**src/rtl/ram_stream_reader_if.sv**
```systemverilog
// Stream port carrying one grid cell per beat with its column/row tags.
interface ram_stream_reader_if #(
    parameter int unsigned DATA_WIDTH = 16
);
    logic                  m_valid;
    logic                  m_ready;
    logic [DATA_WIDTH-1:0] m_data;
    logic [5:0]            m_col;
    logic [5:0]            m_row;
    logic                  m_eol;
    logic                  m_last;

    modport master (
        output m_valid, m_data, m_col, m_row, m_eol, m_last,
        input  m_ready
    );

    modport slave (
        input  m_valid, m_data, m_col, m_row, m_eol, m_last,
        output m_ready
    );
endinterface

```
**src/rtl/ram_stream_reader.sv**
```systemverilog
// Reads a GRID_W x GRID_H frame from a single-port RAM (1-cycle read latency)
// and streams it out with row/column tags through a 2-entry output FIFO.
module ram_stream_reader #(
    parameter int unsigned DATA_WIDTH    = 16,
    parameter int unsigned ADDRESS_WIDTH = 12,
    parameter int unsigned GRID_W        = 50,
    parameter int unsigned GRID_H        = 50
) (
    input  logic                     clk,
    input  logic                     rst_n,
    input  logic                     start,
    output logic [ADDRESS_WIDTH-1:0] mem_addr,
    output logic                     mem_write_en,
    input  logic [DATA_WIDTH-1:0]    mem_data_in,
    ram_stream_reader_if.master      strm,
    output logic                     busy,
    output logic                     done
);
    localparam int unsigned TAG_W = 6;
    localparam int unsigned TOTAL = GRID_W * GRID_H;
    localparam logic [ADDRESS_WIDTH-1:0] LAST_ADDR = ADDRESS_WIDTH'(TOTAL - 1);
    localparam logic [TAG_W-1:0]         LAST_COL  = TAG_W'(GRID_W - 1);
    localparam logic [TAG_W-1:0]         LAST_ROW  = TAG_W'(GRID_H - 1);

    typedef enum logic [1:0] {IDLE, RUN, DRAIN} state_t;

    typedef struct packed {
        logic [DATA_WIDTH-1:0] data;
        logic [TAG_W-1:0]      col;
        logic [TAG_W-1:0]      row;
        logic                  eol;
        logic                  last;
    } entry_t;

    state_t           state, state_next;
    logic [1:0]       count, count_next;
    logic             valid_q;
    logic             inflight;
    entry_t           head_q, tail_q, in_e;
    logic [TAG_W-1:0] iss_col, iss_row;
    logic [TAG_W-1:0] pend_col, pend_row;
    logic             pend_eol, pend_last;
    logic [2:0]       occ_c;
    logic             pop_c, push_c, issue_c, accept_c, last_beat_c;

    assign mem_write_en = 1'b0;

    assign strm.m_valid = valid_q;
    assign strm.m_data  = head_q.data;
    assign strm.m_col   = head_q.col;
    assign strm.m_row   = head_q.row;
    assign strm.m_eol   = head_q.eol;
    assign strm.m_last  = head_q.last;

    assign in_e = '{data: mem_data_in, col: pend_col, row: pend_row,
                    eol: pend_eol, last: pend_last};

    // State register
    always_ff @(posedge clk or negedge rst_n) begin
        if (!rst_n) state <= IDLE;
        else        state <= state_next;
    end

    // Next state, read-issue credit and FIFO occupancy
    always_comb begin
        state_next  = state;
        issue_c     = 1'b0;
        accept_c    = 1'b0;
        last_beat_c = 1'b0;
        pop_c       = valid_q && strm.m_ready;
        push_c      = inflight;
        occ_c       = 3'(count) + 3'(inflight) - 3'(pop_c);
        count_next  = count;

        case (state)
            IDLE: begin
                // done high means the frame just ended; start is not yet accepted
                if (start && !done) begin
                    accept_c   = 1'b1;
                    state_next = RUN;
                end
            end
            RUN: begin
                if (occ_c < 3'd2) begin
                    issue_c = 1'b1;
                    if (mem_addr == LAST_ADDR) state_next = DRAIN;
                end
            end
            DRAIN: begin
                if (pop_c && head_q.last) begin
                    last_beat_c = 1'b1;
                    state_next  = IDLE;
                end
            end
            default: state_next = IDLE;
        endcase

        case ({push_c, pop_c})
            2'b10:   count_next = count + 2'd1;
            2'b01:   count_next = count - 2'd1;
            default: count_next = count;
        endcase
    end

    // Address generator and tags of the read in flight
    always_ff @(posedge clk or negedge rst_n) begin
        if (!rst_n) begin
            mem_addr  <= '0;
            iss_col   <= '0;
            iss_row   <= '0;
            inflight  <= 1'b0;
            pend_col  <= '0;
            pend_row  <= '0;
            pend_eol  <= 1'b0;
            pend_last <= 1'b0;
            busy      <= 1'b0;
            done      <= 1'b0;
        end else begin
            inflight <= issue_c;
            busy     <= (state_next != IDLE);
            done     <= last_beat_c;
            if (accept_c) begin
                mem_addr <= '0;
                iss_col  <= '0;
                iss_row  <= '0;
            end else if (issue_c) begin
                pend_col  <= iss_col;
                pend_row  <= iss_row;
                pend_eol  <= (iss_col == LAST_COL);
                pend_last <= (iss_col == LAST_COL) && (iss_row == LAST_ROW);
                if (mem_addr != LAST_ADDR) mem_addr <= mem_addr + ADDRESS_WIDTH'(1);
                if (iss_col == LAST_COL) begin
                    iss_col <= '0;
                    iss_row <= iss_row + TAG_W'(1);
                end else begin
                    iss_col <= iss_col + TAG_W'(1);
                end
            end
        end
    end

    // Two-entry output FIFO: head_q drives the stream, tail_q absorbs one stall
    always_ff @(posedge clk or negedge rst_n) begin
        if (!rst_n) begin
            count   <= '0;
            valid_q <= 1'b0;
            head_q  <= '0;
            tail_q  <= '0;
        end else begin
            count   <= count_next;
            valid_q <= (count_next != 2'd0);
            case ({push_c, pop_c})
                2'b10: begin
                    if (count == 2'd0) head_q <= in_e;
                    else               tail_q <= in_e;
                end
                2'b01: begin
                    if (count == 2'd2) head_q <= tail_q;
                end
                2'b11: begin
                    if (count == 2'd1) begin
                        head_q <= in_e;
                    end else begin
                        head_q <= tail_q;
                        tail_q <= in_e;
                    end
                end
                default: ;
            endcase
        end
    end
endmodule

```
**src/flat_wrapper.sv**
```systemverilog
// flat-port wrapper written by rule: the top's interface ports become plain ports
module ram_stream_reader_flat 
#(
    parameter int unsigned DATA_WIDTH    = 16,
    parameter int unsigned ADDRESS_WIDTH = 12,
    parameter int unsigned GRID_W        = 50,
    parameter int unsigned GRID_H        = 50
)
  (clk, rst_n, start, mem_addr, mem_write_en, mem_data_in, busy, done, strm_m_valid, strm_m_data, strm_m_col, strm_m_row, strm_m_eol, strm_m_last, strm_m_ready);
  ram_stream_reader_if #(.DATA_WIDTH(DATA_WIDTH)) strm_i ();
  input  logic clk;
  input  logic rst_n;
  input  logic start;
  output logic [ADDRESS_WIDTH-1:0] mem_addr;
  output logic mem_write_en;
  input  logic [DATA_WIDTH-1:0] mem_data_in;
  output logic busy;
  output logic done;
  output wire logic [$bits(strm_i.m_valid)-1:0] strm_m_valid;
  output wire logic [$bits(strm_i.m_data)-1:0] strm_m_data;
  output wire logic [$bits(strm_i.m_col)-1:0] strm_m_col;
  output wire logic [$bits(strm_i.m_row)-1:0] strm_m_row;
  output wire logic [$bits(strm_i.m_eol)-1:0] strm_m_eol;
  output wire logic [$bits(strm_i.m_last)-1:0] strm_m_last;
  input wire logic [$bits(strm_i.m_ready)-1:0] strm_m_ready;
  assign strm_m_valid = strm_i.m_valid;
  assign strm_m_data = strm_i.m_data;
  assign strm_m_col = strm_i.m_col;
  assign strm_m_row = strm_i.m_row;
  assign strm_m_eol = strm_i.m_eol;
  assign strm_m_last = strm_i.m_last;
  assign strm_i.m_ready = strm_m_ready;
  ram_stream_reader #(.DATA_WIDTH(DATA_WIDTH), .ADDRESS_WIDTH(ADDRESS_WIDTH), .GRID_W(GRID_W), .GRID_H(GRID_H)) u_core (.clk(clk), .rst_n(rst_n), .start(start), .mem_addr(mem_addr), .mem_write_en(mem_write_en), .mem_data_in(mem_data_in), .strm(strm_i), .busy(busy), .done(done));
endmodule
```
**config.mk**
```make
export PLATFORM = ihp-sg13g2
export DESIGN_NAME = ram_stream_reader_flat
export DESIGN_NICKNAME = d
export VERILOG_FILES = /design/src/rtl/ram_stream_reader_if.sv /design/src/rtl/ram_stream_reader.sv /design/src/flat_wrapper.sv
export SDC_FILE = /design/constraint.sdc
export NUM_CORES = 1
export LEC_CHECK = 0
export ABC_AREA = 0
export BUFFER_PORTS_ARGS = -buffer_cell sg13g2_buf_2
export CORE_MARGIN = 18
export CORE_UTILIZATION = 30
export DETAILED_ROUTE_END_ITERATION = 7
export SYNTH_ARGS = -nofsm -noshare
export SYNTH_HDL_FRONTEND = slang
export SYNTH_SLANG_ARGS = --single-unit
```
**constraint.sdc**
```tcl
create_clock -name clk -period 1.65 [get_ports clk]
set_clock_uncertainty 0.2 [all_clocks]
set_input_delay 0.165 -clock clk [delete_from_list [all_inputs] [get_ports clk]]
set_output_delay 0.165 -clock clk [all_outputs]
set_load 0.05 [all_outputs]
```
**ihp-sg13g2_excerpts/config.mk**
```make
# Excerpt of ihp-sg13g2/config.mk
# A value set with ?= is a default, which the design's own settings replace.
export DONT_USE_CELLS += \
sg13g2_lgcp_1 \
sg13g2_sighold \
sg13g2_slgcp_1 \
sg13g2_dfrbp_2
export MIN_ROUTING_LAYER    ?= Metal2
export MAX_ROUTING_LAYER    ?= Metal5
```
**ihp-sg13g2_excerpts/tech.lef**
```lef
# Excerpt of ihp-sg13g2/lef/sg13g2_tech.lef
LAYER Metal1
  TYPE ROUTING ;
  DIRECTION HORIZONTAL ;
  PITCH 0.42 ;
  WIDTH 0.16 ;
END Metal1
LAYER Metal2
  TYPE ROUTING ;
  DIRECTION VERTICAL ;
  PITCH 0.48 ;
  WIDTH 0.20 ;
END Metal2
LAYER Metal3
  TYPE ROUTING ;
  DIRECTION HORIZONTAL ;
  PITCH 0.42 ;
  WIDTH 0.20 ;
END Metal3
LAYER Metal4
  TYPE ROUTING ;
  DIRECTION VERTICAL ;
  PITCH 0.48 ;
  WIDTH 0.20 ;
END Metal4
LAYER Metal5
  TYPE ROUTING ;
  DIRECTION HORIZONTAL ;
  PITCH 0.42 ;
  WIDTH 0.20 ;
END Metal5
# Excerpt of ihp-sg13g2/lef/sg13g2_stdcell.lef
SITE CoreSite
  CLASS CORE ;
  SIZE 0.48 BY 3.78 ;
END CoreSite
```
**ihp-sg13g2_excerpts/setRC.tcl**
```tcl
# Excerpt of ihp-sg13g2/setRC.tcl
# kohm/um and pF/um, for estimates until the routed wires are extracted.
set_layer_rc -layer Metal2 -resistance 2.53519E-03 -capacitance 1.69121E-04
set_layer_rc -layer Metal3 -resistance 1.54329E-03 -capacitance 1.82832E-04
set_layer_rc -layer Metal4 -resistance 6.31424E-04 -capacitance 1.66454E-04
set_layer_rc -layer Metal5 -resistance 6.84051E-04 -capacitance 8.57431E-05
set_wire_rc -signal -resistance 2.07259E-03 -capacitance 1.73072E-04
set_wire_rc -clock -resistance 2.48603E-03 -capacitance 1.44812E-04
```
**ihp-sg13g2_excerpts/cells.lib**
```liberty
/* Excerpt of the cell library that the flow read, with its values unchanged. Cells: for some kinds
   of gate, the type with the most instances after synthesis of run 1. It also covers part of the
   worst setup path after synthesis of run 1. Some of that path's arcs have their delay table, in
   full. Of an arc's conditions, only those that set its delay on the path are kept. Everything else
   is left out. */
/* ihp-sg13g2/lib/sg13g2_stdcell_typ_1p20V_25C.lib */
library (sg13g2_stdcell_typ_1p20V_25C) {
  delay_model : table_lookup;
  capacitive_load_unit (1,pf);
  leakage_power_unit : "1pW";
  time_unit : "1ns";
  voltage_unit : "1V";
  input_threshold_pct_fall : 50;
  input_threshold_pct_rise : 50;
  nom_temperature : 25;
  nom_voltage : 1.2;
  output_threshold_pct_fall : 50;
  output_threshold_pct_rise : 50;
  slew_lower_threshold_pct_fall : 20;
  slew_lower_threshold_pct_rise : 20;
  slew_upper_threshold_pct_fall : 80;
  slew_upper_threshold_pct_rise : 80;
  operating_conditions (sg13g2_stdcell_typ_1p20V_25C) {
    process : 1;
    temperature : 25;
    voltage : 1.2;
  }
  lu_table_template (TIMING_DELAY_7x7ds1) {
    variable_1 : input_net_transition;
    variable_2 : total_output_net_capacitance;
  }
  cell (sg13g2_a221oi_1) {
    area : 14.5152;
    pin (Y) {
      direction : "output";
      function : "!((A1*A2)+(B1*B2)+C1)";
      max_capacitance : 0.3;
      timing () {
        related_pin : "B1";
        timing_sense : negative_unate;
        timing_type : combinational;
        when : "(A1 * !A2 * B2 * !C1)";
        cell_rise (TIMING_DELAY_7x7ds1) {
          index_1 ("0.0186, 0.0966, 0.174, 0.3294, 0.6408, 1.263, 2.5074");
          index_2 ("0.001, 0.0234, 0.039, 0.0648, 0.108, 0.18, 0.3");
          values ( \
            "0.0954356, 0.296232, 0.433787, 0.660945, 1.04095, 1.67418, 2.72955", \
            "0.122105, 0.32595, 0.464102, 0.691878, 1.0722, 1.70558, 2.76193", \
            "0.141586, 0.351917, 0.490416, 0.718543, 1.0994, 1.73289, 2.78956", \
            "0.169938, 0.40228, 0.54362, 0.772564, 1.15366, 1.78748, 2.84372", \
            "0.207464, 0.48954, 0.64349, 0.881386, 1.26593, 1.90095, 2.95675", \
            "0.254606, 0.618826, 0.801697, 1.06937, 1.4767, 2.12261, 3.17955", \
            "0.323366, 0.80188, 1.03714, 1.36095, 1.83484, 2.5348, 3.6255" \
          );
        }
      }
    }
    pin (A1) {
      direction : "input";
      capacitance : 0.00296655;
    }
    pin (A2) {
      direction : "input";
      capacitance : 0.00300247;
    }
    pin (B1) {
      direction : "input";
      capacitance : 0.00292453;
    }
    pin (B2) {
      direction : "input";
      capacitance : 0.00302059;
    }
    pin (C1) {
      direction : "input";
      capacitance : 0.0028559;
    }
  }
  cell (sg13g2_buf_2) {
    area : 9.072;
    pin (X) {
      direction : "output";
      function : "A";
      max_capacitance : 0.6;
      timing () {
        related_pin : "A";
        timing_sense : positive_unate;
        timing_type : combinational;
        cell_rise (TIMING_DELAY_7x7ds1) {
          index_1 ("0.0186, 0.0966, 0.174, 0.3294, 0.6408, 1.263, 2.5074");
          index_2 ("0.001, 0.0468, 0.078, 0.1296, 0.216, 0.36, 0.6");
          values ( \
            "0.0560683, 0.126202, 0.169967, 0.241918, 0.362315, 0.562233, 0.895548", \
            "0.0935084, 0.164723, 0.20844, 0.280341, 0.400506, 0.601202, 0.934418", \
            "0.117733, 0.190429, 0.234213, 0.306203, 0.42641, 0.626761, 0.960431", \
            "0.152792, 0.229717, 0.272788, 0.344359, 0.46425, 0.664215, 0.997503", \
            "0.200937, 0.287749, 0.330368, 0.401223, 0.520785, 0.719891, 1.05289", \
            "0.26609, 0.368462, 0.411913, 0.48229, 0.601108, 0.800279, 1.13212", \
            "0.354724, 0.48041, 0.528316, 0.600564, 0.719995, 0.917843, 1.24889" \
          );
        }
      }
    }
    pin (A) {
      direction : "input";
      capacitance : 0.00261926;
    }
  }
  cell (sg13g2_dfrbpq_1) {
    area : 48.9888;
    cell_leakage_power : 510.516;
    pin (Q) {
      direction : "output";
      function : "IQ";
      max_capacitance : 0.3;
      timing () {
        related_pin : "CLK";
        timing_sense : non_unate;
        timing_type : rising_edge;
        cell_rise (TIMING_DELAY_7x7ds1) {
          index_1 ("0.0186, 0.0966, 0.174, 0.3294, 0.6408, 1.263, 2.5074");
          index_2 ("0.001, 0.0234, 0.039, 0.0648, 0.108, 0.18, 0.3");
          values ( \
            "0.156312, 0.221556, 0.264872, 0.336742, 0.456284, 0.655461, 0.98727", \
            "0.193883, 0.259702, 0.303134, 0.374646, 0.494267, 0.693571, 1.02603", \
            "0.219552, 0.28525, 0.328671, 0.400172, 0.519756, 0.718981, 1.05283", \
            "0.258003, 0.323679, 0.367198, 0.438686, 0.558207, 0.75734, 1.0894", \
            "0.313349, 0.378983, 0.422406, 0.494019, 0.613563, 0.812697, 1.14462", \
            "0.389671, 0.455303, 0.498808, 0.570266, 0.689911, 0.889149, 1.22102", \
            "0.492522, 0.55849, 0.601935, 0.673454, 0.793027, 0.992345, 1.32417" \
          );
        }
      }
    }
    pin (CLK) {
      direction : "input";
      capacitance : 0.00276968;
    }
    pin (D) {
      direction : "input";
      capacitance : 0.00141962;
    }
    pin (RESET_B) {
      direction : "input";
      capacitance : 0.00508666;
    }
    ff (IQ,IQN) {
      clear : "RESET_B'";
      clocked_on : "CLK";
      next_state : "D";
    }
  }
  cell (sg13g2_mux2_1) {
    area : 18.144;
    cell_leakage_power : 246.339;
    pin (X) {
      direction : "output";
      function : "(!S*A0)+(S*A1)";
      max_capacitance : 0.3;
    }
    pin (A0) {
      direction : "input";
      capacitance : 0.00278055;
    }
    pin (A1) {
      direction : "input";
      capacitance : 0.00288461;
    }
    pin (S) {
      direction : "input";
      capacitance : 0.00505031;
    }
  }
  cell (sg13g2_nor2_1) {
    area : 7.2576;
    cell_leakage_power : 82.9235;
    pin (Y) {
      direction : "output";
      function : "!(A+B)";
      max_capacitance : 0.3;
    }
    pin (A) {
      direction : "input";
      capacitance : 0.00304068;
    }
    pin (B) {
      direction : "input";
      capacitance : 0.00291906;
    }
  }
  cell (sg13g2_o21ai_1) {
    area : 9.072;
    cell_leakage_power : 126.64;
    pin (Y) {
      direction : "output";
      function : "!((A1+A2)*B1)";
      max_capacitance : 0.3;
    }
    pin (A1) {
      direction : "input";
      capacitance : 0.00337155;
    }
    pin (A2) {
      direction : "input";
      capacitance : 0.0033406;
    }
    pin (B1) {
      direction : "input";
      capacitance : 0.00320963;
    }
  }
}
```
==> Cells and area after synthesis of run 1, for the excerpt's cell types <==
{ "synth_cells_by_type": {"columns": ["cell_type", "n", "total_area_um2"], "rows": [
  ["dfrbpq_1", 106, 5192.8],
  ["mux2_1", 97, 1760.0],
  ["o21ai_1", 19, 172.4],
  ["nor2_1", 15, 108.9],
  ["buf_2", 12, 108.9],
  ["a221oi_1", 1, 14.5],
  ["other types (29)", 136, 1411.5],
  ["all cells", 386, 8768.9]
]} }

==> Slew, load and delay along the worst setup path after synthesis of run 1 <==
No wires, ideal clock.
{ "synth_launch": {"kind": "reg-to-reg", "launch_clk_at_ns": 0.0000} }
{ "synth_arcs": {"columns": ["cell_type", "pins", "edges", "input_slew_ns", "load_pF", "cell_delay_ns", "out_arrival_ns"], "rows": [
  ["dfrbpq_1", "CLK to Q", "rise to rise", 0.0000, 0.0586, 0.3103, 0.3103],
  ["nand2_1", "A to Y", "rise to fall", 0.2440, 0.0143, 0.1641, 0.4744],
  ["a221oi_1", "B1 to Y", "fall to rise", 0.1289, 0.0027, 0.1456, 0.6200],
  ["buf_2", "A to X", "rise to rise", 0.1043, 0.0163, 0.1198, 0.7397],
  ["nand2_1", "B to Y", "rise to fall", 0.0476, 0.0036, 0.0553, 0.7951],
  ["buf_4", "A to X", "fall to fall", 0.0392, 0.0334, 0.0949, 0.8900],
  ["inv_4", "A to Y", "fall to rise", 0.0405, 0.0201, 0.0363, 0.9263],
  ["and3_1", "C to X", "rise to rise", 0.0317, 0.0051, 0.1216, 1.0479],
  ["mux2_1", "S to X", "rise to fall", 0.0408, 0.0014, 0.1494, 1.1973]
]} }
{ "synth_capture": {"arrival_time_ns": 1.1973, "required_time_ns": 1.3280, "path_slack_ns": 0.1307} }

==> flow_metrics.py, run 1 <==
metrics = {
    "outcome": {
        "outcome": "finished, violations left",
        "violations": "max-fanout violations",
    },
    "routing": {
        "metal4RoutedLength_um": 200,
        "route.detailed.wl_per_inst_um": 28.9,
        "route.detailed.vias_per_inst": 6.19,
        "detail_route.iter0.violations": 90,
        "drt_pre_antenna_iters": 4,
        "metal2_wirelength_um": 8280,
        "vias": 3206,
        "metal3WireLength_um": 6500,
        "final_antenna_net_count": 0,
        "wirelength_um": 15000,
        "route.detailed.drc": 0,
    },
    "pwr": {
        "power_per_cell_area_nw_per_um2": 954,
        "ir_drop_mv": 15.1,
        "total_leakage_power_nw": 1180,
    },
    "logic_synthesis": {
        "ys.warnings.count": 1,
        "syn-instance-count": 386,
        "synth_nets": 406,
        "synth_cell_types": 35,
        "synthesized_area_per_cell_um2": 22.7,
        "synth_seq_cells": 106,
        "synth_area_um2": 8770,
        "synth.yosys.seq_area_share_pct": 59.2,
    },
    "die": {
        "die-height_um": 207,
        "row_count": 44,
        "floorplan.die.width_um": 207,
        "tap_cells": 0,
        "core_um2": 28300,
        "top_level_ports": 66,
        "initial_core_util_pct": 30.9,
        "dieArea_um2": 42800,
    },
    "clock_network": {
        "cts.root.buffer_cell": "buf_8",
        "clock_network_latency_to_the_later_pin_of_the_worst_skew_pair_ps": 300,
        "clk_transition_reported_paths_ps": 30,
        "tritoncts_clock_tree": "done",
        "cts_made_buffers": 17,
        "cts_max_level": 4,
        "cts.sink_count": 106,
        "cts-root-to-sink-buffers": 2,
    },
    "grt": {
        "largest_net_degree_at_the_start_of_global_routing": 17,
        "grt_use_total_pct": 4.89,
        "antenna_found_initial": 0,
        "grt_overflow_total": 0,
        "first_global_vias": 3494,
        "grt_first_pass_wirelength_um": 23600,
    },
    "setup_path": {
        "crit_path_max_incr_delay_ps": 360,
        "worst_path_dominant_cell_family": "buffers and inverters",
        "critPathKind": "input port to register",
        "crit-reg2reg-launch": "u_core.inflight$_DFF_PN0_",
        "cpMostUsedCell": "mux2_1",
        "critPathSlowestCell": "dlygate4sd3_1",
        "number_of_buffer_and_inverter_instances_along_the_worst_setup_path": 4,
        "required_time_at_the_endpoint_of_the_critical_path_ps": 1630,
        "cp.arrival_ps": 1570,
        "critical_path.startpoint": "strm_m_ready",
        "rrSetupSlack_ps": 90,
        "cp_cell_sequence": "dlygate4sd3_1 > buf_2 > nand2_1 > buf_1 > a21o_1 > buf_4 > mux2_1 > mux2_1",
        "worstSetupPathDepth": 8,
        "worstSetupEndpoint": "u_core.strm.m_data[9]$_DFFE_PN0P_",
        "crit_path_start_kind": "input port",
        "r2r.worst_path.cells": 7,
        "type_of_element_capturing_the_critical_path": "register",
        "worstPathMaxFanout": 7,
        "r2r_end": "u_core.mem_addr[7]$_DFFE_PN0P_",
    },
    "sta": {
        "timing.slew.headroom_pct": 87.8,
        "post-route-period-util_pct": 96.3,
        "timing_hold_violations_final": 0,
        "worst_slew_pin_slew_ps": 306,
        "finalCriticalPeriod_ps": 1590,
        "fmax_mhz": 630,
        "drv_fanout": 1,
        "timing.final.ws_setup_ps": 61.5,
        "rsz0062_at_grt": "yes",
        "slew_violations": 0,
        "setup_viol_count_final": 0,
    },
    "placement": {
        "placement.setup.worst_slack_ps": 84.7,
        "place_congestion": 0.475,
        "hpwl_um": 11200,
        "buffer_ports.inserted": 64,
    },
    "layout": {
        "most-common-layout-cells": "dfrbpq_1, mux2_1, buf_2",
        "layout.cells.most_common": "dfrbpq_1",
        "final_layout_size_suffix_gt1_share_pct": 19.9,
        "area_growth_syn_to_layout_pct": 22.0,
        "finish.net_count": 534,
        "n_antenna_cell": 0,
        "fillerInstances": 1718,
        "utilization_pct": 37.7,
    },
    "job": {
        "timing.max_cap.violations": 0,
    },
    "min_path": {
        "hp-class": "input port to register",
    },
}
layout make-up:
cell class | count | area, um2 | share of cell area [%]
inverters | 16 | 92.5 | 0.865
repair buffers | 136 | 1410 | 13.2
multi-input cells | 236 | 3210 | 30.0
flip-flops and latches | 106 | 5190 | 48.5
clock buffers | 17 | 749 | 7.01
clock inverters | 6 | 32.7 | 0.305
tie cells | 1 | 7.26 | 0.0679
cells by family (layout without fill, tap and decap cells):
kind of cell    after synthesis  count (layout)  share of synthesized area, %
buf+inv                      43             175                          4.06
xor+xnor                     16              16                          2.65
mux                          98              98                          20.3
flops                       106             106                          59.2
simple gates                 87              87                          9.75
other cells                   1               1                        0.0828
compound gates               35              35                          3.95
timing repair:
action,in CTS,in global routing
hold buffers,18,0
setup endpoints to repair,0,4
setup buffers,0,0
endpoints found under the hold margin,37,0
resized for setup,0,2
state kept, by name (all words and copies together), names as in the netlist, 2 cells and up:
register,flops
u_core.iss_row,6
u_core.state,2
u_core.count,2
u_core.tail_q,30
u_core.strm.m_col,6
u_core.mem_addr,12
u_core.strm.m_data,16
u_core.pend_row,6
u_core.iss_col,6
u_core.strm.m_row,6
u_core.pend_col,6
cell usage after synthesis (all sizes together):
master,number,area [um2]
inv,16,92.5
nand4,11,120
a22oi,2,21.7
or3,3,38.1
nor4,4,65.3
a221oi,1,14.5
buf,27,263
and3,4,50.8
or4,3,45.4
or2,2,18.1
o21ai,19,172
nand3b,4,50.8
xor2,7,102
tielo,1,7.26
and4,2,29.0
xnor2,9,131
nand2,14,102
nor3,4,36.3
nor2b,1,9.07
mux2,98,1780
a21oi,9,87.1
and2,7,63.5
dfrbpq,106,5190
nand2b,6,54.4
nand3,7,63.5
nor2,15,109
a21o,4,50.8
power by group:
part | total, mW | internal, mW | switching (mW)
combinational | 3.07 | 1.52 | 1.55
clock | 2.19 | 1.46 | 0.727
sequential | 4.95 | 4.61 | 0.343
tightest hold or removal path, stage by stage:
cell     delay (ps)
buf_2            60
inv_1            40
nor4_2           40
buf_1           120
a21oi_1          60
metal layers:
metal / track usage [%] / share of wire [%] / up-vias
Metal1: - / - / 1698
Metal2: 12.3 / 55 / 1469
Metal3: 7.68 / 43 / 39
Metal4: 0.0833 / 1.3 / 0
Metal5: 0 / 0 / -
how the worst min path moves through the flow:
stage,start,to,slack (ps),cells after the start
4_1_cts,start,u_core.mem_addr[10]$_DFFE_PN0P_,20,5
3_3_place_gp,u_core.tail_q[12]$_DFFE_PN0P_,u_core.tail_q[12]$_DFFE_PN0P_,80,2
2_1_floorplan,rst_n,u_core.busy$_DFF_PN0_,60,0
5_1_grt,start,u_core.mem_addr[10]$_DFFE_PN0P_,40,5
6_report,start,u_core.mem_addr[10]$_DFFE_PN0P_,40,5
3_5_place_dp,u_core.tail_q[12]$_DFFE_PN0P_,u_core.tail_q[12]$_DFFE_PN0P_,80,2
stage by stage:
stage	cell area [um2]	hold WS, ps	setup TNS (ps)	cells	power [mW]
4_1_cts	10700	24.3	0	518	10.3
6_report	10700	41.0	0	518	10.2
5_1_grt	10700	37.3	-12.6	518	10.6
3_5_place_dp	9620	81.8	0	477	8.04
2_1_floorplan	8770	62.0	0	386	7.21
3_3_place_gp	9620	76.3	0	477	7.97
Note: power is estimated with default switching activity, not from simulation.
==> run 2: changes to the inputs <==
- SKIP_LAST_GASP: default -> 1
- clock period: 1.65 -> 1.6 ns (I/O delays scaled with it)
==> flow_metrics.py, run 2 (synthesized netlist as in run 1, its figures left out) <==
metrics = {
    "routing": {
        "route.detailed.wl_per_inst_um": 28.5,
        "route.detailed.vias_per_inst": 6.15,
        "detail_route.iter0.violations": 126,
        "drt_pre_antenna_iters": 4,
        "final_antenna_net_count": 0,
        "wirelength_um": 15100,
        "route.detailed.drc": 0,
        "vias": 3260,
    },
    "min_path": {
        "hp-class": "register to register",
        "holdPathStages": 2,
        "worstHoldEndpoint": "u_core.tail_q[12]$_DFFE_PN0P_",
        "min_from": "u_core.tail_q[12]$_DFFE_PN0P_",
    },
    "die": {
        "die-height_um": 207,
        "row_count": 44,
        "floorplan.die.width_um": 207,
        "top_level_ports": 66,
        "tap_cells": 0,
        "core_um2": 28300,
        "dieArea_um2": 42800,
        "initial_core_util_pct": 30.9,
    },
    "layout": {
        "n_antenna_cell": 0,
        "most-common-layout-cells": "dfrbpq_1, mux2_1, buf_2",
        "final_layout_size_suffix_gt1_share_pct": 20.0,
        "layout.cells.most_common": "dfrbpq_1",
        "finish.net_count": 546,
        "max_reg_flops": 30,
        "area_growth_syn_to_layout_pct": 23.3,
        "final_instance_area_um2": 10800,
        "fin_cells": 530,
        "regMostFlops": "u_core.tail_q",
    },
    "clock_network": {
        "cts.root.buffer_cell": "buf_8",
        "clk_transition_reported_paths_ps": 30,
        "tritoncts_clock_tree": "done",
        "cts-root-to-sink-buffers": 2,
        "clock_network_latency_to_the_later_pin_of_the_worst_skew_pair_ps": 300,
        "cts_made_buffers": 17,
        "cts_max_level": 4,
        "cts.sink_count": 106,
    },
    "grt": {
        "grt_use_total_pct": 4.96,
        "use_metal3_pct": 7.92,
        "gr-max-usage-layer": "Metal2",
        "grt_first_pass_wirelength_um": 24200,
        "grt_overflow_total": 0,
        "first_global_vias": 3544,
        "antenna_found_initial": 0,
        "largest_net_degree_at_the_start_of_global_routing": 17,
        "grt_util_metal2_pct": 12.4,
        "metal4_track_demand_over_resource_pct": 0.0208,
    },
    "pwr": {
        "power_per_cell_area_nw_per_um2": 986,
        "post-layout-total-power_mw": 10.7,
        "total_leakage_power_nw": 1180,
        "ir_drop_mv": 11.9,
    },
    "setup_path": {
        "crit_path_start_kind": "input port",
        "crit_path_max_incr_delay_ps": 390,
        "crit-reg2reg-launch": "u_core.inflight$_DFF_PN0_",
        "critPathKind": "input port to register",
        "critPathSlowestCell": "dlygate4sd3_1",
        "r2r_end": "u_core.iss_col[1]$_DFFE_PN0P_",
        "required_time_at_the_endpoint_of_the_critical_path_ps": 1570,
        "worstPathMaxFanout": 8,
        "cp_cell_sequence": "dlygate4sd3_1 > nand3b_1 > mux2_1 > buf_1 > nand2_1 > buf_8 > or4_2 > a21oi_1",
        "r2r.worst_path.cells": 7,
        "type_of_element_capturing_the_critical_path": "register",
        "cp.arrival_ps": 1520,
        "rrSetupSlack_ps": 70,
    },
    "sta": {
        "timing.final.ws_setup_ps": 53.4,
        "post-route-period-util_pct": 96.7,
        "slew_violations": 0,
        "finalCriticalPeriod_ps": 1550,
        "fin_tns_setup_ps": 0,
        "fmax_mhz": 647,
        "worst_slew_pin_slew_ps": 288,
        "timing_hold_violations_final": 0,
        "drv_fanout": 1,
        "timing.slew.headroom_pct": 88.5,
        "setup_viol_count_final": 0,
    },
    "outcome": {
        "violations": "max-fanout violations",
        "outcome": "finished, violations left",
    },
    "placement": {
        "hpwl_um": 11200,
        "placement.setup.worst_slack_ps": 78.9,
        "place_congestion": 0.472,
        "dpl-instance-area_um2": 9650,
        "dpl.cell_count": 483,
        "buffer_ports.inserted": 64,
    },
    "job": {
        "timing.max_cap.violations": 0,
    },
}
## run 2: cell count changes in the layout (fill, tap and decap cells not counted)
cell           previous run  this run
a21o_1                    4         3
buf_8                     8         9
dlygate4sd3_1            18        19
nand2_2                   0         1
nand2_1                  14        13
buf_4                     2         1
buf_2                    71        72
a21o_2                    0         1
buf_1                    38        48
## run 2: worst max-delay path by stage
stage | slack, ps | endpoint | depth (start not counted) | start
6_report | 50 | u_core.iss_col[1]$_DFFE_PN0P_ | 8 | strm_m_ready
5_1_grt | -10 | u_core.pend_row[0]$_DFFE_PN0P_ | 8 | strm_m_ready
4_1_cts | 40 | u_core.iss_row[3]$_DFFE_PN0P_ | 10 | strm_m_ready
3_5_place_dp | 80 | u_core.iss_row[5]$_DFFE_PN0P_ | 7 | u_core.inflight$_DFF_PN0_
3_3_place_gp | 110 | u_core.iss_row[5]$_DFFE_PN0P_ | 7 | u_core.inflight$_DFF_PN0_
2_1_floorplan | 80 | u_core.mem_addr[2]$_DFFE_PN0P_ | 8 | u_core.strm.m_valid$_DFF_PN0_
## run 2: final cells by class
type                            count  area, um2
Tie cell                            1       7.26
Clock buffer                       17        749
Multi-Input combinational cell    236       3220
Fill cell                        1696      17500
Timing Repair Buffer              148       1520
Clock inverter                      6       32.7
Sequential cell                   106       5190
Inverter                           16       92.5
## run 2: layer usage
layer | vias to the layer above | wire, um
Metal1 | 1726 | -
Metal2 | 1484 | 8380
Metal3 | 47 | 6520
Metal4 | 3 | 188
Metal5 | - | 13
## run 2: worst max-delay path: cells and delay by family
kind	cells	cell delay [ps]
buf+inv	3	610
simple gates	3	480
mux	1	190
compound gates	1	70
## run 2: timing repair
action                                  CTS  global route
setup buffers                             0             6
gates resized for setup                   0             7
hold buffers                             19             0
endpoints found under the setup margin    0            40
hold endpoints to repair                 38             0
## run 2: stage by stage
stage / hold slack, ps / util (%)
2_1_floorplan: 57.0 / -
6_report: 86.9 / 38.1
3_5_place_dp: 79.8 / 34.0
5_1_grt: 112 / 38.1
3_3_place_gp: 77.3 / 34.0
4_1_cts: 88.3 / 37.9
## run 2: power by group
group	switching, mW	internal (mW)	total (mW)
clock	0.766	1.51	2.28
combinational	1.62	1.67	3.29
sequential	0.341	4.75	5.09
total	2.73	7.93	10.7
==> run 3: changes to the inputs <==
- ABC_AREA: 0 -> 1
==> flow_metrics.py, run 3 <==
metrics = {
    "logic_synthesis": {
        "synth_area_um2": 8880,
        "synth.most_common_cell": "dfrbpq_1",
        "yosys.area.top_type": "dfrbpq_1",
        "synth_cell_types": 29,
        "synth_nets": 531,
        "synth_ff_type": "dfrbpq_1",
        "synth.yosys.seq_area_share_pct": 58.5,
        "syn-instance-count": 511,
        "post_synth_main_area_contributors": "dfrbpq_1, o21ai_1, nand2_1",
        "ys.warnings.count": 1,
        "post_synth_most_frequent_cells": "dfrbpq_1, o21ai_1, nand2_1",
        "yosysTopAreaCellShare_pct": 58.5,
        "synthesized_area_per_cell_um2": 17.4,
        "synth_seq_cells": 106,
    },
    "pwr": {
        "post-layout-total-power_mw": 10.8,
        "power_per_cell_area_nw_per_um2": 1010,
        "total_leakage_power_nw": 1230,
        "ir_drop_mv": 10.0,
    },
    "die": {
        "top_level_ports": 66,
        "core_um2": 29200,
        "dieArea_um2": 43300,
        "die-height_um": 208,
        "initial_core_util_pct": 30.4,
        "row_count": 45,
        "floorplan.die.width_um": 208,
        "tap_cells": 0,
    },
    "clock_network": {
        "tritoncts_clock_tree": "done",
        "clock_network_latency_to_the_later_pin_of_the_worst_skew_pair_ps": 290,
        "cts_max_level": 4,
        "cts_made_buffers": 17,
        "cts.sink_count": 106,
        "clk_transition_reported_paths_ps": 30,
        "cts-root-to-sink-buffers": 2,
        "cts.root.buffer_cell": "buf_8",
    },
    "layout": {
        "regMostFlops": "u_core.tail_q",
        "fillerInstances": 1830,
        "final_layout_size_suffix_gt1_share_pct": 17.0,
        "multi_input_area_um2": 3250,
        "area_growth_syn_to_layout_pct": 20.9,
        "most-common-layout-cells": "dfrbpq_1, o21ai_1, nand2_1",
        "n_antenna_cell": 0,
        "layout.cells.most_common": "dfrbpq_1",
        "utilization_pct": 36.8,
        "finish.net_count": 662,
        "final-seq-area_um2": 5190,
        "max_reg_flops": 30,
    },
    "grt": {
        "grt_use_total_pct": 4.83,
        "largest_net_degree_at_the_start_of_global_routing": 17,
        "first_global_vias": 3853,
        "antenna_found_initial": 0,
        "grt_first_pass_wirelength_um": 24300,
        "grt_overflow_total": 0,
    },
    "routing": {
        "route.detailed.vias_per_inst": 5.77,
        "vias": 3727,
        "route.detailed.drc": 0,
        "drt_pre_antenna_iters": 4,
        "wirelength_um": 15400,
        "detail_route.iter0.violations": 147,
        "final_antenna_net_count": 0,
        "route.detailed.wl_per_inst_um": 23.8,
    },
    "min_path": {
        "hp-class": "input port to register",
        "min_from": "start",
        "holdPathStages": 3,
        "worstHoldEndpoint": "u_core.iss_col[0]$_DFFE_PN0P_",
    },
    "outcome": {
        "violations": "max-fanout violations",
        "outcome": "finished, violations left",
    },
    "setup_path": {
        "r2r_end": "u_core.tail_q[17]$_DFFE_PN0P_",
        "r2r.worst_path.cells": 5,
        "required_time_at_the_endpoint_of_the_critical_path_ps": 1570,
        "type_of_element_capturing_the_critical_path": "register",
        "critPathKind": "input port to register",
        "cp.arrival_ps": 1480,
        "crit-reg2reg-launch": "u_core.count[0]$_DFF_PN0_",
        "rrSetupSlack_ps": 140,
        "crit_path_start_kind": "input port",
        "worstPathMaxFanout": 8,
    },
    "placement": {
        "placement.setup.worst_slack_ps": 76.3,
        "hpwl_um": 11800,
        "buffer_ports.inserted": 64,
        "place_congestion": 0.489,
    },
    "sta": {
        "finalCriticalPeriod_ps": 1510,
        "timing.final.ws_setup_ps": 91.2,
        "timing.slew.headroom_pct": 88.1,
        "fmax_mhz": 663,
        "drv_fanout": 1,
        "slew_violations": 0,
        "post-route-period-util_pct": 94.3,
        "worst_slew_pin_slew_ps": 298,
        "timing_hold_violations_final": 0,
        "fin_tns_setup_ps": 0,
        "setup_viol_count_final": 0,
        "hold_slack_ps": 37.1,
    },
    "job": {
        "timing.max_cap.violations": 0,
    },
}
run 3: cell count changes in the layout (fill, tap and decap cells not counted), sizes merged, moves of 11 or more:
cell and change:
nand2 +70, inv +13, mux2 -71, o21ai +62, nor2 +39, nand2b +27
nand3 +11
run 3: cell families (layout without fill, tap and decap cells):
family	Yosys count	after routing	share of synthesized area (%)
other	1	1	0.0817
muxes	27	27	5.51
and+or+nand+nor	216	216	19.9
buffers and inverters	57	192	4.90
AOI/OAI and AO/OA	97	97	10.0
xor gates and xnor gates	7	7	1.14
DFF	106	106	58.5
run 3: worst max-delay path by stage:
stage	from	to	slack, ps	cells after the start
after floorplan	u_core.strm.m_valid$_DFF_PN0_	u_core.mem_addr[10]$_DFFE_PN0P_	150	11
final	strm_m_ready	u_core.tail_q[17]$_DFFE_PN0P_	90	8
after global routing	strm_m_ready	u_core.iss_col[1]$_DFFE_PN0P_	-0.05	13
after detailed placement	strm_m_ready	u_core.mem_addr[10]$_DFFE_PN0P_	80	12
after CTS	strm_m_ready	u_core.mem_addr[10]$_DFFE_PN0P_	7	13
after global placement	strm_m_ready	u_core.mem_addr[8]$_DFFE_PN0P_	150	12
run 3: power by group:
part | total (mW) | internal, mW | switching (mW)
Clock | 2.25 | 1.51 | 0.743
Combinational | 3.30 | 1.28 | 2.02
Sequential | 5.27 | 4.91 | 0.365
run 3: repair_timing:
item                                    CTS  global route
gates resized for setup                   0             6
endpoints found under the setup margin    0            36
hold buffers                             17             0
endpoints found under the hold margin    34             0
setup buffers                             0             2
run 3: critical path: stages:
cell           delay [ps]
dlygate4sd3_1         360
buf_2                  80
nand2_2                70
inv_4                  40
o21ai_1                60
a21o_1                260
buf_1                 240
mux2_1                210
run 3: final cells by class:
type / count / share of cell area [%]
timing repair buffer: 140 / 12.4
clock inverter: 6 / 0.304
inverter: 29 / 1.60
multi-input combinational: 347 / 30.3
tie: 1 / 0.0676
clock buffer: 17 / 6.98
sequential: 106 / 48.3
run 3: per-stage QoR:
step	instance area [um2]	instances
after floorplan	8880	511
after global placement	9650	604
after detailed placement	9650	604
after CTS	10700	644
after global routing	10700	646
final	10700	646
run 3: layer usage:
layer   up-vias  track usage [%]  wire length [um]
Metal1     2043                -                 -
Metal2     1656             11.8              8370
Metal3       28             7.88              6800
Metal4        0           0.0922               188
Metal5        -                0                 0
